==> config.mk <==
export PLATFORM = ihp-sg13g2
export DESIGN_NAME = matrix_result_streamer
export DESIGN_NICKNAME = d
export VERILOG_FILES = /design/src/rtl/matrix_result_streamer.sv
export SDC_FILE = /design/constraint.sdc
export NUM_CORES = 1
export LEC_CHECK = 0
export BUFFER_PORTS_ARGS = -buffer_cell sg13g2_buf_2
export CORE_UTILIZATION = 61
export DETAILED_ROUTE_END_ITERATION = 10
export PLACE_DENSITY = 0.88
export SLEW_MARGIN = 10
export SYNTH_ARGS = -nofsm -noshare
export SYNTH_HDL_FRONTEND = slang
export SYNTH_SLANG_ARGS = --single-unit
==> constraint.sdc <==
create_clock -name clk_i -period 3.55 [get_ports clk_i]
set_input_delay 0.1775 -clock clk_i [delete_from_list [all_inputs] [get_ports clk_i]]
set_output_delay 0.1775 -clock clk_i [all_outputs]
set_load 0.01 [all_outputs]
==> src/rtl/matrix_result_streamer.sv <==
// Captures a packed product matrix on start and streams its elements out in
// row-major order over a valid/ready handshake, pulsing done after the last one.
module matrix_result_streamer #(
    parameter int unsigned MAX_DIM = 5,
    parameter int unsigned ELEM_W  = 16,
    localparam int unsigned DimW   = $clog2(MAX_DIM + 1),
    localparam int unsigned MatW   = MAX_DIM * MAX_DIM * ELEM_W
) (
    input  logic              clk_i,
    input  logic              reset_i,
    input  logic              start_i,
    input  logic              in_valid_i,
    input  logic              in_error_i,
    input  logic [DimW-1:0]   c_m_i,
    input  logic [DimW-1:0]   c_n_i,
    input  logic [MatW-1:0]   a_mul_b_i,
    input  logic              out_ready_i,
    output logic              out_valid_o,
    output logic [ELEM_W-1:0] out_data_o,
    output logic [DimW-1:0]   out_row_o,
    output logic [DimW-1:0]   out_col_o,
    output logic              out_last_o,
    output logic              busy_o,
    output logic              done_o,
    output logic              err_o
);

    localparam logic [DimW-1:0] MaxDim = DimW'(MAX_DIM);
    localparam logic [DimW-1:0] One    = DimW'(1);

    typedef enum logic [1:0] {StIdle, StSend, StDone} state_e;

    state_e            state_q, state_d;
    logic [DimW-1:0]   row_q, row_d;
    logic [DimW-1:0]   col_q, col_d;
    logic [DimW-1:0]   m_q, m_d;
    logic [DimW-1:0]   n_q, n_d;
    logic [MatW-1:0]   mat_q, mat_d;
    logic              err_q, err_d;

    logic              reject;
    logic              col_wrap;
    logic              at_last;
    logic              sending;
    logic [31:0]       elem_idx;

    assign reject   = !in_valid_i || in_error_i ||
                      (c_m_i == '0) || (c_n_i == '0) ||
                      (c_m_i > MaxDim) || (c_n_i > MaxDim);
    assign col_wrap = (col_q == n_q - One);
    assign at_last  = col_wrap && (row_q == m_q - One);
    assign sending  = (state_q == StSend);
    // Packed layout always uses MAX_DIM as the row stride, whatever c_n is.
    assign elem_idx = 32'(row_q) * MAX_DIM + 32'(col_q);

    always_comb begin
        state_d = state_q;
        row_d   = row_q;
        col_d   = col_q;
        m_d     = m_q;
        n_d     = n_q;
        mat_d   = mat_q;
        err_d   = 1'b0;
        unique case (state_q)
            StIdle: begin
                if (start_i) begin
                    if (reject) begin
                        err_d = 1'b1;
                    end else begin
                        mat_d   = a_mul_b_i;
                        m_d     = c_m_i;
                        n_d     = c_n_i;
                        row_d   = '0;
                        col_d   = '0;
                        state_d = StSend;
                    end
                end
            end
            StSend: begin
                if (out_ready_i) begin
                    if (col_wrap) begin
                        col_d = '0;
                        row_d = row_q + One;
                    end else begin
                        col_d = col_q + One;
                    end
                    if (at_last) begin
                        state_d = StDone;
                    end
                end
            end
            StDone: begin
                state_d = StIdle;
            end
            default: begin
                state_d = StIdle;
            end
        endcase
    end

    always_ff @(posedge clk_i) begin
        if (reset_i) begin
            state_q <= StIdle;
            row_q   <= '0;
            col_q   <= '0;
            m_q     <= '0;
            n_q     <= '0;
            mat_q   <= '0;
            err_q   <= 1'b0;
        end else begin
            state_q <= state_d;
            row_q   <= row_d;
            col_q   <= col_d;
            m_q     <= m_d;
            n_q     <= n_d;
            mat_q   <= mat_d;
            err_q   <= err_d;
        end
    end

    assign out_valid_o = sending;
    assign out_data_o  = sending ? mat_q[elem_idx*ELEM_W +: ELEM_W] : '0;
    assign out_row_o   = sending ? row_q : '0;
    assign out_col_o   = sending ? col_q : '0;
    assign out_last_o  = sending && at_last;
    assign busy_o      = (state_q != StIdle);
    assign done_o      = (state_q == StDone);
    assign err_o       = err_q;

endmodule

# ---- Word level (Yosys, flattened, before mapping)
# Index checks and enable logic that the tools add are counted.
dict set report word_totals {
  register_bits 415
  inputBits 412
  out_inout_bits 27
  elab_cells 63
}
dict set report classes {
  add_sub_neg 5
  mul 1
  order_cmp 2
  eq_ne 9
  shifts 1
  n_mux 17
  n_bitwise 3
  reduce_logical 18
}
# operator n
set ops {}
lappend ops {{400-bit by 12-bit variable part select with 16-bit output} 1}
lappend ops {{3-bit two-way mux} 8}
lappend ops {{16-bit two-way mux} 1}
lappend ops {{3-bit one-hot mux with 2 select lines} 2}
lappend ops {{2-bit inequality test, second input constant} 5}
lappend ops {{2-bit two-way mux} 4}
lappend ops {{4-bit AND reduction} 2}
lappend ops {{6-bit by 3-bit adder with 7-bit output} 1}
lappend ops {{3-bit by 1-bit adder with 3-bit output, second input constant} 2}
lappend ops {{3-bit equality test} 2}
lappend ops {{3-bit greater-than comparator, second input constant} 2}
lappend ops {{3-bit zero test} 2}
lappend ops {{3-bit by 3-bit multiplier with 6-bit output, second input constant} 1}
lappend ops {{3-bit by 1-bit subtractor with 3-bit output, second input constant} 2}
lappend ops {{1-bit logical OR} 5}
lappend ops {{5-bit AND reduction} 1}
lappend ops {{2-bit one-hot mux with 2 select lines} 1}
lappend ops {{2-bit nonzero test} 2}
lappend ops {{1-bit NOT} 3}
lappend ops {{3-bit AND reduction} 1}
lappend ops {{3-bit OR reduction} 1}
lappend ops {{2-bit by 1-bit equality test with 1-bit output, second input constant} 1}
lappend ops {{2-bit equality test, second input constant} 1}
lappend ops {{1-bit logical AND} 2}
lappend ops {{other kinds (3)} 3}

# ---- Depth between registers and ports, before layout
# Gate-level depths: netlist (run 1).
dict set report logic_depth {
  ltp_word 9
  ltp_mapped 13
  depth_no_buf 7
}

# ---- Worst setup path before layout (run 1)
# OpenSTA, ideal clock, no wires.
dict set report synth_path {
  kind {flip-flop to output port}
  start {register col_q[1]}
  end {output out_data_o[2]}
  arrival_ns 1.423
  t_required_ns 3.372
  setup_slack_ns 1.949
  stages_incl_launch_ff 13
  n_path_buf 5
  cell_sequence {dfrbpq_1 -> buf_8 -> buf_8 -> a21o_1 -> o21ai_1 -> buf_8 -> xnor2_1 -> buf_8 -> buf_8 -> mux2_1 -> nor2_1 -> or4_1 -> a221oi_1}
}
dict set report synth_between {
  elab_chain_cells 3
}
# element line_no
set synth_lines {}
lappend synth_lines {{start: declaration} 35} ;# logic [DimW-1:0] col_q, col_d;
lappend synth_lines {{start signal: assignment} 113} ;# col_q <= col_d;
lappend synth_lines {{6-bit by 3-bit adder with 7-bit output} 54} ;# assign elem_idx = 32'(row_q) * MAX_DIM + 32'(col_q);
lappend synth_lines {{400-bit by 12-bit variable part select with 16-bit output} 122} ;# assign out_data_o = sending ? mat_q[elem_idx*ELEM_W +: ELEM_W] : '0;
lappend synth_lines {{16-bit two-way mux} 122}
lappend synth_lines {{end: declaration} 19} ;# output logic [ELEM_W-1:0] out_data_o,
# No other way between the ends.

# ---- Worst setup path after layout (run 1)
dict set report layout_path {
  start {register row_q[1]}
  end {output out_data_o[3]}
}
dict set report layout_between {
  elab_chain_cells 4
}
# element line_no
set layout_lines {}
lappend layout_lines {{start: declaration} 34} ;# logic [DimW-1:0] row_q, row_d;
lappend layout_lines {{start signal: assignment} 112} ;# row_q <= row_d;
lappend layout_lines {{3-bit by 3-bit multiplier with 6-bit output} 54}
lappend layout_lines {{6-bit by 3-bit adder with 7-bit output} 54}
lappend layout_lines {{400-bit by 12-bit variable part select with 16-bit output} 122}
lappend layout_lines {{16-bit two-way mux} 122}
# No other way between the ends.

==> results of run 1 <==
sequential cells by signal (all words and copies together), names as in the netlist:
signal and count:
mat_q 400, col_q 3, m_q 3, n_q 3, row_q 3, state_q 2
err_o 1
layout by cell type (no fill, tap or decap):
cell           instances
a21o_1                 9
a21oi_1              470
a221oi_1              48
a22oi_1               32
and2_1                32
and3_1                 4
and4_1                 5
buf_1                311
buf_16                56
buf_2                449
buf_4                  2
buf_8                 12
dfrbpq_1             415
dlygate4sd3_1        200
inv_1                 17
mux2_1               136
mux4_1                 5
nand2_1              925
nand2_2                1
nand2b_1               9
nand3_1              113
nand3b_1               2
nand4_1               16
nor2_1                39
nor2b_1                4
nor3_1                27
nor4_1                 3
o21ai_1               79
or2_1                  5
or3_1                  3
or4_1                  6
tiehi                415
xnor2_1                7
xor2_1                 6
cell families (layout without fill, tap and decap cells):
group / count (synthesis) / after routing / synth area share
other: 1 / 415 / 0.000175
AND/OR/NAND/NOR: 1194 / 1194 / 0.222
AO/OA/AOI/OAI: 638 / 638 / 0.148
XOR/XNOR: 13 / 13 / 0.00455
flip-flops: 415 / 415 / 0.490
buffers and inverters: 281 / 1047 / 0.0707
multiplexers: 141 / 141 / 0.0641
final cells by class:
type,count,share of cell area
tie cells,415,0.0557
repair buffers,965,0.179
clock buffers,65,0.0509
clock inverters,1,0.000101
multi-input cells,1986,0.336
inverters,16,0.00161
flip-flops and latches,415,0.376
timing repair:
action | 4_1_cts | 5_1_grt
setup endpoints to repair | 0 | 0
endpoints found under the hold margin | 162 | 38
hold buffers | 162 | 38
per-layer routing:
| layer | share of wire | global-route usage | vias up | routed length [um] |
|---|---|---|---|---|
| Metal1 | - | - | 11331 | - |
| Metal2 | 0.45 | 0.455 | 11820 | 58800 |
| Metal4 | 0.14 | 0.0408 | 70 | 18700 |
| Metal3 | 0.40 | 0.260 | 2169 | 52000 |
| Metal5 | 0.0040 | 0.000428 | - | 518 |
power groups by stage:
stage | Combinational, W | Sequential (W) | Clock, W
5_1_grt | 0.000727 | 0.00651 | 0.00400
6_report | 0.000679 | 0.00650 | 0.00388
2_1_floorplan | 0.000244 | 0.00653 | 0
3_5_place_dp | 0.000493 | 0.00655 | 0
4_1_cts | 0.000610 | 0.00650 | 0.00382
3_3_place_gp | 0.000478 | 0.00655 | 0
worst min-delay path by stage:
stage | to | cells past startpoint | slack [ns]
3_5_place_dp | mat_q[387] | 2 | 0.29
3_3_place_gp | mat_q[85] | 2 | 0.29
6_report | mat_q[148] | 3 | 0.02
4_1_cts | mat_q[2] | 3 | 0.0002
5_1_grt | mat_q[244] | 3 | -0.002
2_1_floorplan | err_o | 2 | 0.27
stage by stage:
stage	worst slack (ns)	util	cells	total power, W
finish	0.366	0.809	3863	0.0111
global route	0.241	0.809	3863	0.0112
CTS	0.483	0.799	3825	0.0109
floorplan	1.95	-	3097	0.00678
global placement	0.967	0.719	3597	0.00703
detailed placement	0.859	0.719	3597	0.00705
worst max-delay path: stages, from the launching register on:
cell and delay [ns]:
dfrbpq_1 0.24, buf_1 0.19, buf_1 0.18, a21o_1 0.14, o21ai_1 0.12, xnor2_1 0.32, buf_1 0.28, buf_1 0.22
a221oi_1 0.08, o21ai_1 0.23, o21ai_1 0.19, a221oi_1 0.28, buf_2 0.18
==> flow_summary_export.csv, run 1 <==
group,metric,value,unit
synth,syn_avg_cell_area,15.5,um^2
clock_tree,cts.clk_slew.worst_paths,0.03,ns
final_layout,diodes,0,
global_routing,grt_overflow,0,
clock_tree,insertion_delay,0.35,ns
drt,vias,25390,
critical_path,startpoint,"row_q[1]",
final_layout,multi_input_area,0.0182,mm^2
clock_tree,clock_path_buffers,3,
critical_path,r2r-start,"state_q[1]",
sta,setup-tns-final,0,ns
power_and_ir_drop,p_per_area,205,mW/mm^2
synth,synthCells,2683,
critical_path,cp-end-kind,"primary output",
drt,viasPerCell,6.57,
critical_path,rrSetupSlack,1.44,ns
synth,yosysMostFrequentCell,"nand2_1",
placement,place_area,0.0481,mm^2
clock_tree,h-tree-depth,3,
power_and_ir_drop,p_seq_frac,0.588,
drt,dr.pass1.iters,5,
synth,synth_area_leaders,"dfrbpq_1 (49%), nand2_1 (16%), a21oi_1 (10%)",
synth,yosys.area.top_type_share,0.490,
min_path,holdCritStartpoint,"a_mul_b_i[148]",
floorplan,tap_cells,0,
placement,gp_congestion,0.594,
critical_path,cp.arrival,3.01,ns
outcome,status,"finished clean",
sta,hold_viol,0,
global_routing,first_global_vias,23816,
synth,synthFlopType,"dfrbpq_1",
clock_tree,cts_made_buffers,61,
min_path,min_path_type,"in -> reg",
global_routing,grt_usage,0.183,
sta,finalSetupViolations,0,
clock_tree,cts_tree,"built",
sta,hold_ws,0.0162,ns
floorplan,dieArea,0.0875,mm^2
final_layout,regArea,0.0203,mm^2
critical_path,rr_worst_depth,10,
floorplan,dieHeight,296,um
critical_path,crit_fanout,8,
power_and_ir_drop,p_clk_frac,0.351,
drt,ant_nets,0,
power_and_ir_drop,p_int,0.00925,W
synth,netlist.top_cell.by_area,"dfrbpq_1",
global_routing,antenna_found_initial,0,
power_and_ir_drop,p_leak,1210,nW
clock_tree,post_cts_resize_count,0,
floorplan,io_pins,439,
power_and_ir_drop,p_sw,0.00182,W
global_routing,grt_max_degree,9,
clock_tree,cts_setup_buffers,0,
sta,finalCritPeriodShare,0.897,
floorplan,initial_core_util,0.620,
floorplan,die_x,296,um
clock_tree,cts.sinks,415,
placement,port_buffers,438,
synth,ys_types,33,
final_layout,num-fill-cells,2452,
sta,timing_worst_slew_pin_value,0.577,ns
sta,rsz0062_at_grt,"false",
critical_path,crit_end,"out_data_o[3]",
synth,yosysSeqAreaShare,0.490,
critical_path,path_class,"reg -> out",
final_layout,syn_to_final_growth,30.4,%
synth,synth_commonest_cells,"nand2_1 (925), a21oi_1 (470), dfrbpq_1 (415)",
job,cap_violations,0,
sta,fin_crit,3.18,ns
floorplan,row_count,68,
drt,post_drt_wl_per_cell,33.7,um
synth,syn_area,0.0415,mm^2
power_and_ir_drop,p_comb_frac,0.061,
critical_path,start_kind,"flip-flop",
sta,drv_slew,0,
power_and_ir_drop,p_sw_frac,0.164,
placement,place_hpwl,96.0,mm
final_layout,fin_nets,4272,
sta,relSlewSlack,0.770,
sta,fin_skew,0.0156,ns
synth,synth_warnings,1,
clock_tree,root_buffer,"buf_8",
synth,synth_seq_cells,415,
global_routing,grt_first_pass_wirelength,185,mm
sta,drv_fanout,0,
floorplan,core_area,0.0669,mm^2
power_and_ir_drop,irDropWorstVdd,6.30,mV
sta,max_freq,0.314,GHz
drt,drt-total-wl,130,mm
final_layout,drive_gt1_frac,0.135,
critical_path,crit-reg2reg-capture,"mat_q[274]",
drt,route.detailed.drc,0,
critical_path,required,3.37,ns
final_layout,design_area,0.0541,mm^2
drt,drt-initial-drc-count,3042,
No activity file was read; power rests on OpenSTA's default activity.
==> run 2: changes to the inputs <==
--- a/config.mk
+++ b/config.mk
@@ -8,6 +8,7 @@
 export BUFFER_PORTS_ARGS = -buffer_cell sg13g2_buf_2
 export CORE_UTILIZATION = 61
 export DETAILED_ROUTE_END_ITERATION = 10
+export GPL_TIMING_DRIVEN = 0
 export PLACE_DENSITY = 0.88
 export SLEW_MARGIN = 10
 export SYNTH_ARGS = -nofsm -noshare
==> run 2 against run 1 <==
Design area up 2.2%. Sequential share of layout area is 0.81 points lower. Utilization rose by 1.8 points. Non-clock buffer count up 106. Fmax decreased by 9.6%. Die area unchanged. Sequential power is essentially flat. Critical path depth rose by 6. First-iteration DRC count increased by 7.5%. Clock power is essentially flat. Register-to-register slack got worse by 0.34 ns. Power up 0.23%. Critical endpoint is now out_data_o[12].
==> flow_summary_export.csv, run 2 (synthesized netlist as in run 1, its figures left out) <==
group,metric,value,unit
outcome,status,"finished clean",
clock_tree,h-tree-depth,3,
sta,hold_viol,0,
drt,drt-initial-drc-count,3269,
critical_path,crit_fanout,8,
final_layout,diodes,0,
final_layout,largest_reg_flops,400,
placement,gp_congestion,0.603,
placement,post-place-ws,0.0701,ns
drt,post_drt_wl_per_cell,36.2,um
drt,ant_nets,0,
floorplan,tap_cells,0,
final_layout,syn_to_final_growth,33.3,%
global_routing,grt_first_pass_wirelength,201,mm
drt,viasPerCell,6.67,
clock_tree,root_buffer,"buf_8",
floorplan,core_area,0.0669,mm^2
power_and_ir_drop,p_leak,1140,nW
global_routing,antenna_found_initial,0,
power_and_ir_drop,p_clk_frac,0.352,
floorplan,row_count,68,
global_routing,first_global_vias,24432,
final_layout,multi_input_area,0.0182,mm^2
sta,timing_worst_slew_pin_value,0.446,ns
final_layout,drive_gt1_frac,0.167,
sta,rsz0062_at_grt,"true",
critical_path,required,3.37,ns
placement,place_hpwl,112,mm
final_layout,layout_commonest_cell,"nand2_1",
critical_path,cp-end-kind,"primary output",
global_routing,grt_usage,0.205,
power_and_ir_drop,p_comb_frac,0.062,
power_and_ir_drop,p_per_area,201,mW/mm^2
clock_tree,cts_tree,"built",
sta,finalWorstSetupSlack,0.0273,ns
final_layout,utilization,0.827,
floorplan,dieHeight,296,um
power_and_ir_drop,p_int,0.00923,W
sta,relSlewSlack,0.822,
sta,max_freq,0.284,GHz
clock_tree,cts.sinks,415,
drt,vias,26474,
floorplan,die_x,296,um
drt,dr.pass1.iters,7,
clock_tree,cts.clk_slew.worst_paths,0.03,ns
min_path,min_to,"mat_q[345]",
floorplan,dieArea,0.0875,mm^2
power_and_ir_drop,irDropWorstVdd,10.4,mV
critical_path,rr_worst_depth,13,
global_routing,grt_max_degree,11,
critical_path,r2r-start,"state_q[0]",
placement,port_buffers,437,
power_and_ir_drop,p_seq_frac,0.586,
final_layout,regArea,0.0203,mm^2
clock_tree,cts_setup_buffers,0,
drt,drt-total-wl,144,mm
global_routing,grt_overflow,0,
clock_tree,clock_path_buffers,3,
sta,fin_skew,0.00804,ns
min_path,min_path_type,"in -> reg",
min_path,holdCritStartpoint,"a_mul_b_i[345]",
sta,finalSetupViolations,0,
clock_tree,cts_made_buffers,61,
power_and_ir_drop,p_sw,0.00186,W
floorplan,io_pins,439,
critical_path,start_kind,"flip-flop",
critical_path,cp.arrival,3.35,ns
sta,drv_slew,0,
final_layout,top_register,"mat_q",
sta,fin_crit,3.52,ns
sta,finalCritPeriodShare,0.992,
sta,drv_fanout,0,
critical_path,path_class,"reg -> out",
power_and_ir_drop,p_sw_frac,0.167,
final_layout,final_cell_mix,"nand2_1 (925), buf_2 (537), a21oi_1 (470)",
drt,route.detailed.drc,0,
floorplan,initial_core_util,0.620,
critical_path,crit-reg2reg-capture,"mat_q[47]",
job,cap_violations,0,
final_layout,fin_nets,4378,
critical_path,rrSetupSlack,1.10,ns
min_path,whs_path_depth,3,
clock_tree,insertion_delay,0.35,ns
final_layout,num-fill-cells,2452,
critical_path,startpoint,"col_q[1]",
==> run 2: changes by cell type in the layout (fill, tap and decap cells not counted) <==
cell,delta
buf_2,+88
dlygate4sd3_1,-50
buf_8,+26
buf_4,+25
buf_1,+14
buf_16,+3
==> run 2: cell type report <==
type	count	area share
buffer	265	0.0515
clock buffer	65	0.0498
clock inverter	1	0.0000985
inverter	16	0.00158
multi-input combinational	1986	0.329
sequential	415	0.368
tie	415	0.0545
timing repair buffer	806	0.146
==> run 2: timing repair <==
action	CTS	global route
resized for setup	8	9
setup endpoints to repair	8	5
hold buffers	143	7
hold endpoints to repair	143	7
pin swaps	2	4
cloned	0	0
==> run 2: layer usage <==
layer   routed length [um]  vias up  global-route usage  part of all wire
Metal5                1970        -             0.00206             0.014
Metal4               23500      282              0.0620              0.16
Metal3               56700     2533               0.293              0.39
Metal2               61400    12075               0.487              0.43
Metal1                   -    11584                   -                 -
==> run 2: how the worst max path moves through the flow <==
stage	endpoint	slack [ns]	depth (start not counted)
floorplan	out_data_o[2]	1.95	12
detailed placement	out_data_o[12]	0.07	18
global placement	out_data_o[12]	1.25	13
finish	out_data_o[12]	0.03	18
CTS	out_data_o[12]	0.004	18
global route	out_data_o[12]	-0.01	18
==> run 2: power by group through the flow <==
stage / combinational [W] / sequential [W] / clock, W
2_1_floorplan: 0.000244 / 0.00653 / 0
3_3_place_gp: 0.000490 / 0.00655 / 0
3_5_place_dp: 0.000538 / 0.00655 / 0
4_1_cts: 0.000641 / 0.00650 / 0.00381
5_1_grt: 0.000736 / 0.00650 / 0.00400
6_report: 0.000692 / 0.00650 / 0.00390
==> run 2: worst max-delay path: stages, from the launching register on <==
cell and delay (ns):
dfrbpq_1 0.18, buf_8 0.08, buf_8 0.07, buf_1 0.15, a21o_1 0.15, o21ai_1 0.07
buf_8 0.12, buf_1 0.18, xor2_1 0.26, buf_8 0.17, buf_8 0.09, buf_2 0.22
buf_8 0.14, buf_2 0.16, nand2_1 0.09, nand3_1 0.05, nand4_1 0.26, a221oi_1 0.38
buf_2 0.18
==> run 2: stage by stage <==
step           power [W]  cell area (um^2)  setup TNS [ns]  instances  hold slack [ns]
6_report          0.0111             55300               0       3969           0.0154
5_1_grt           0.0112             55300         -0.0109       3969        0.0000506
4_1_cts           0.0110             55100               0       3951        0.0000799
3_5_place_dp     0.00709             49900               0       3742            0.288
3_3_place_gp     0.00704             48400               0       3534            0.285
2_1_floorplan    0.00678             44500               0       3097            0.266
==> run 3: changes to the inputs <==
--- a/config.mk
+++ b/config.mk
@@ -6,10 +6,9 @@
 export NUM_CORES = 1
 export LEC_CHECK = 0
 export BUFFER_PORTS_ARGS = -buffer_cell sg13g2_buf_2
-export CORE_UTILIZATION = 61
+export CORE_UTILIZATION = 30
 export DETAILED_ROUTE_END_ITERATION = 10
 export GPL_TIMING_DRIVEN = 0
-export PLACE_DENSITY = 0.88
 export SLEW_MARGIN = 10
 export SYNTH_ARGS = -nofsm -noshare
 export SYNTH_HDL_FRONTEND = slang
==> constraint.sdc (replaced) <==
create_clock -name clk_i -period 3.3 [get_ports clk_i]
set_input_delay 0.165 -clock clk_i [delete_from_list [all_inputs] [get_ports clk_i]]
set_output_delay 0.165 -clock clk_i [all_outputs]
set_load 0.01 [all_outputs]
==> run 3 against run 2 <==
Final cell count fell by 1.4%. Global-route usage fell by 8.7 points. Design area fell by 1.1%. Die area rose by 89%. Power rose by 9.7%. Worst hold slack improved by 0.032 ns. Critical path depth fell by 2. Sequential share of layout area rose by 0.42 points. Critical path type unchanged. Critical endpoint is now out_data_o[15].
==> flow_summary_export.csv, run 3 (synthesized netlist as in run 1, its figures left out) <==
group,metric,value,unit
outcome,status,"finished clean",
drt,metal3_length,71.8,mm
sta,fin_skew,0.0126,ns
final_layout,design_area,0.0546,mm^2
global_routing,grt_usage,0.117,
drt,post_drt_wl_per_cell,39.3,um
clock_tree,cts.sinks,415,
sta,relSlewSlack,0.801,
final_layout,multi_input_area,0.0182,mm^2
power_and_ir_drop,irDropWorstVdd,7.59,mV
drt,route.metal4.wl,8.88,mm
sta,drv_fanout,0,
drt,ant_nets,0,
global_routing,first_global_vias,23502,
min_path,min_path_type,"in -> reg",
sta,hold_viol,0,
critical_path,crit_path_top_delay_cell,"a221oi_1",
critical_path,path_class,"reg -> out",
clock_tree,insertion_delay,0.30,ns
clock_tree,root_buffer,"buf_16",
final_layout,layout_commonest_cell,"nand2_1",
sta,max_freq,0.306,GHz
floorplan,tap_cells,0,
final_layout,syn_to_final_growth,31.8,%
placement,place_area,0.0500,mm^2
clock_tree,clock_path_buffers,3,
floorplan,dieHeight,407,um
critical_path,crit_chain,"buf_8 > buf_8 > buf_2 > a21o_1 > o21ai_1 > buf_8 > xor2_1 > buf_8 > buf_8 > buf_2 > buf_8 > buf_1 > mux2_1 > nand2_1 > a221oi_1 > buf_2",
floorplan,io_pins,439,
clock_tree,h-tree-depth,3,
critical_path,max_stage_delay,0.44,ns
placement,place_inst,3750,
global_routing,antenna_found_initial,0,
clock_tree,cts.clk_slew.worst_paths,0.03,ns
drt,vias,23344,
final_layout,drive_gt1_frac,0.174,
sta,timing_worst_slew_pin_value,0.500,ns
critical_path,cpMostUsedCell,"buf_8",
placement,port_buffers,437,
job,cap_violations,0,
sta,fin_crit,3.27,ns
final_layout,diodes,0,
sta,finalCritPeriodShare,0.992,
final_layout,regArea,0.0203,mm^2
final_layout,num-fill-cells,8652,
drt,drt-initial-drc-count,1855,
power_and_ir_drop,p_leak,5350,nW
final_layout,fin_nets,4322,
final_layout,largest_reg_flops,400,
drt,drt-total-wl,154,mm
final_layout,top_register,"mat_q",
drt,viasPerCell,5.97,
floorplan,initial_core_util,0.304,
sta,rsz0062_at_grt,"false",
floorplan,row_count,97,
placement,place_hpwl,130,mm
critical_path,cp.arrival,3.11,ns
clock_tree,cts_made_buffers,61,
global_routing,grt_overflow,0,
power_and_ir_drop,p_per_area,223,mW/mm^2
global_routing,grt_max_degree,11,
floorplan,die_x,407,um
critical_path,crit_fanout,8,
final_layout,final_cell_mix,"nand2_1 (925), buf_2 (545), a21oi_1 (470)",
global_routing,grt_first_pass_wirelength,208,mm
power_and_ir_drop,fin_total_pwr,0.0122,W
final_layout,instances_no_fill,3913,
critical_path,start_kind,"flip-flop",
drt,route.detailed.drc,0,
clock_tree,cts_tree,"built",
sta,drv_slew,0,
critical_path,cp-end-kind,"primary output",
drt,dr.pass1.iters,5,
placement,gp_congestion,0.579,
floorplan,dieArea,0.165,mm^2
floorplan,core_area,0.136,mm^2
drt,wl_metal2,72.6,mm
sta,finalSetupViolations,0,
sta,hold_ws,0.0477,ns
critical_path,required,3.13,ns
## run 3: changes by cell type in the layout (fill, tap and decap cells not counted), sizes merged
cell / before / now
dlygate4sd3: 150 / 88
buf: 986 / 992
## run 3: area by class of cell
class,instances,share of cell area
Buffer,265,0.0521
Clock buffer,65,0.0540
Clock inverter,1,0.0000996
Inverter,16,0.00159
Multi-Input combinational cell,1986,0.333
Sequential cell,415,0.372
Tie cell,415,0.0551
Timing Repair Buffer,750,0.132
## run 3: through the flow
stage | TNS [ns] | utilization | worst slack, ns
global placement | 0 | 0.356 | 0.755
detailed placement | -0.443 | 0.367 | -0.201
global route | 0 | 0.401 | 0.00166
CTS | 0 | 0.400 | 0.0213
finish | 0 | 0.401 | 0.0273
floorplan | 0 | - | 1.71
## run 3: path summary, 6_finish.rpt
check | slack, ns | endpoint | cells past startpoint | startpoint
setup reg to reg | 0.76 | mat_q[47] | 13 | state_q[0]
setup / recovery | 0.03 | out_data_o[15] | 16 | col_q[1]
hold reg to reg | 0.30 | mat_q[106] | 2 | mat_q[106]
hold / removal | 0.05 | mat_q[208] | 3 | a_mul_b_i[208]
## run 3: what timing repair did
| action | 4_1_cts | 5_1_grt |
|---|---|---|
| pin swaps | 7 | 9 |
| setup buffers | 0 | 6 |
| hold endpoints to repair | 88 | 0 |
| hold buffers | 88 | 0 |
| endpoints found under the setup margin | 10 | 9 |
| resized for setup | 25 | 22 |
## run 3: metal layers
metal / vias to the layer above / share of wire / global-route usage
Metal1: 11464 / - / -
Metal2: 10859 / 0.47 / 0.267
Metal3: 952 / 0.47 / 0.199
Metal4: 69 / 0.058 / 0.00696
Metal5: - / 0.0036 / 0.000638
## run 3: power by group
group | switching (W) | internal, W | total [W]
Sequential | 0.0000465 | 0.00695 | 0.00699
Clock | 0.00159 | 0.00286 | 0.00446
Combinational | 0.000413 | 0.000301 | 0.000714
Total | 0.00205 | 0.0101 | 0.0122
## run 3: worst max-delay path: cells and delay by family, from the launching register on
family	cells	cell delay (ns)
flip-flops	1	0.18
multiplexers	1	0.21
AO/OA/AOI/OAI	3	0.64
AND/OR/NAND/NOR	1	0.07
XOR/XNOR	1	0.21
buffers and inverters	10	1.49
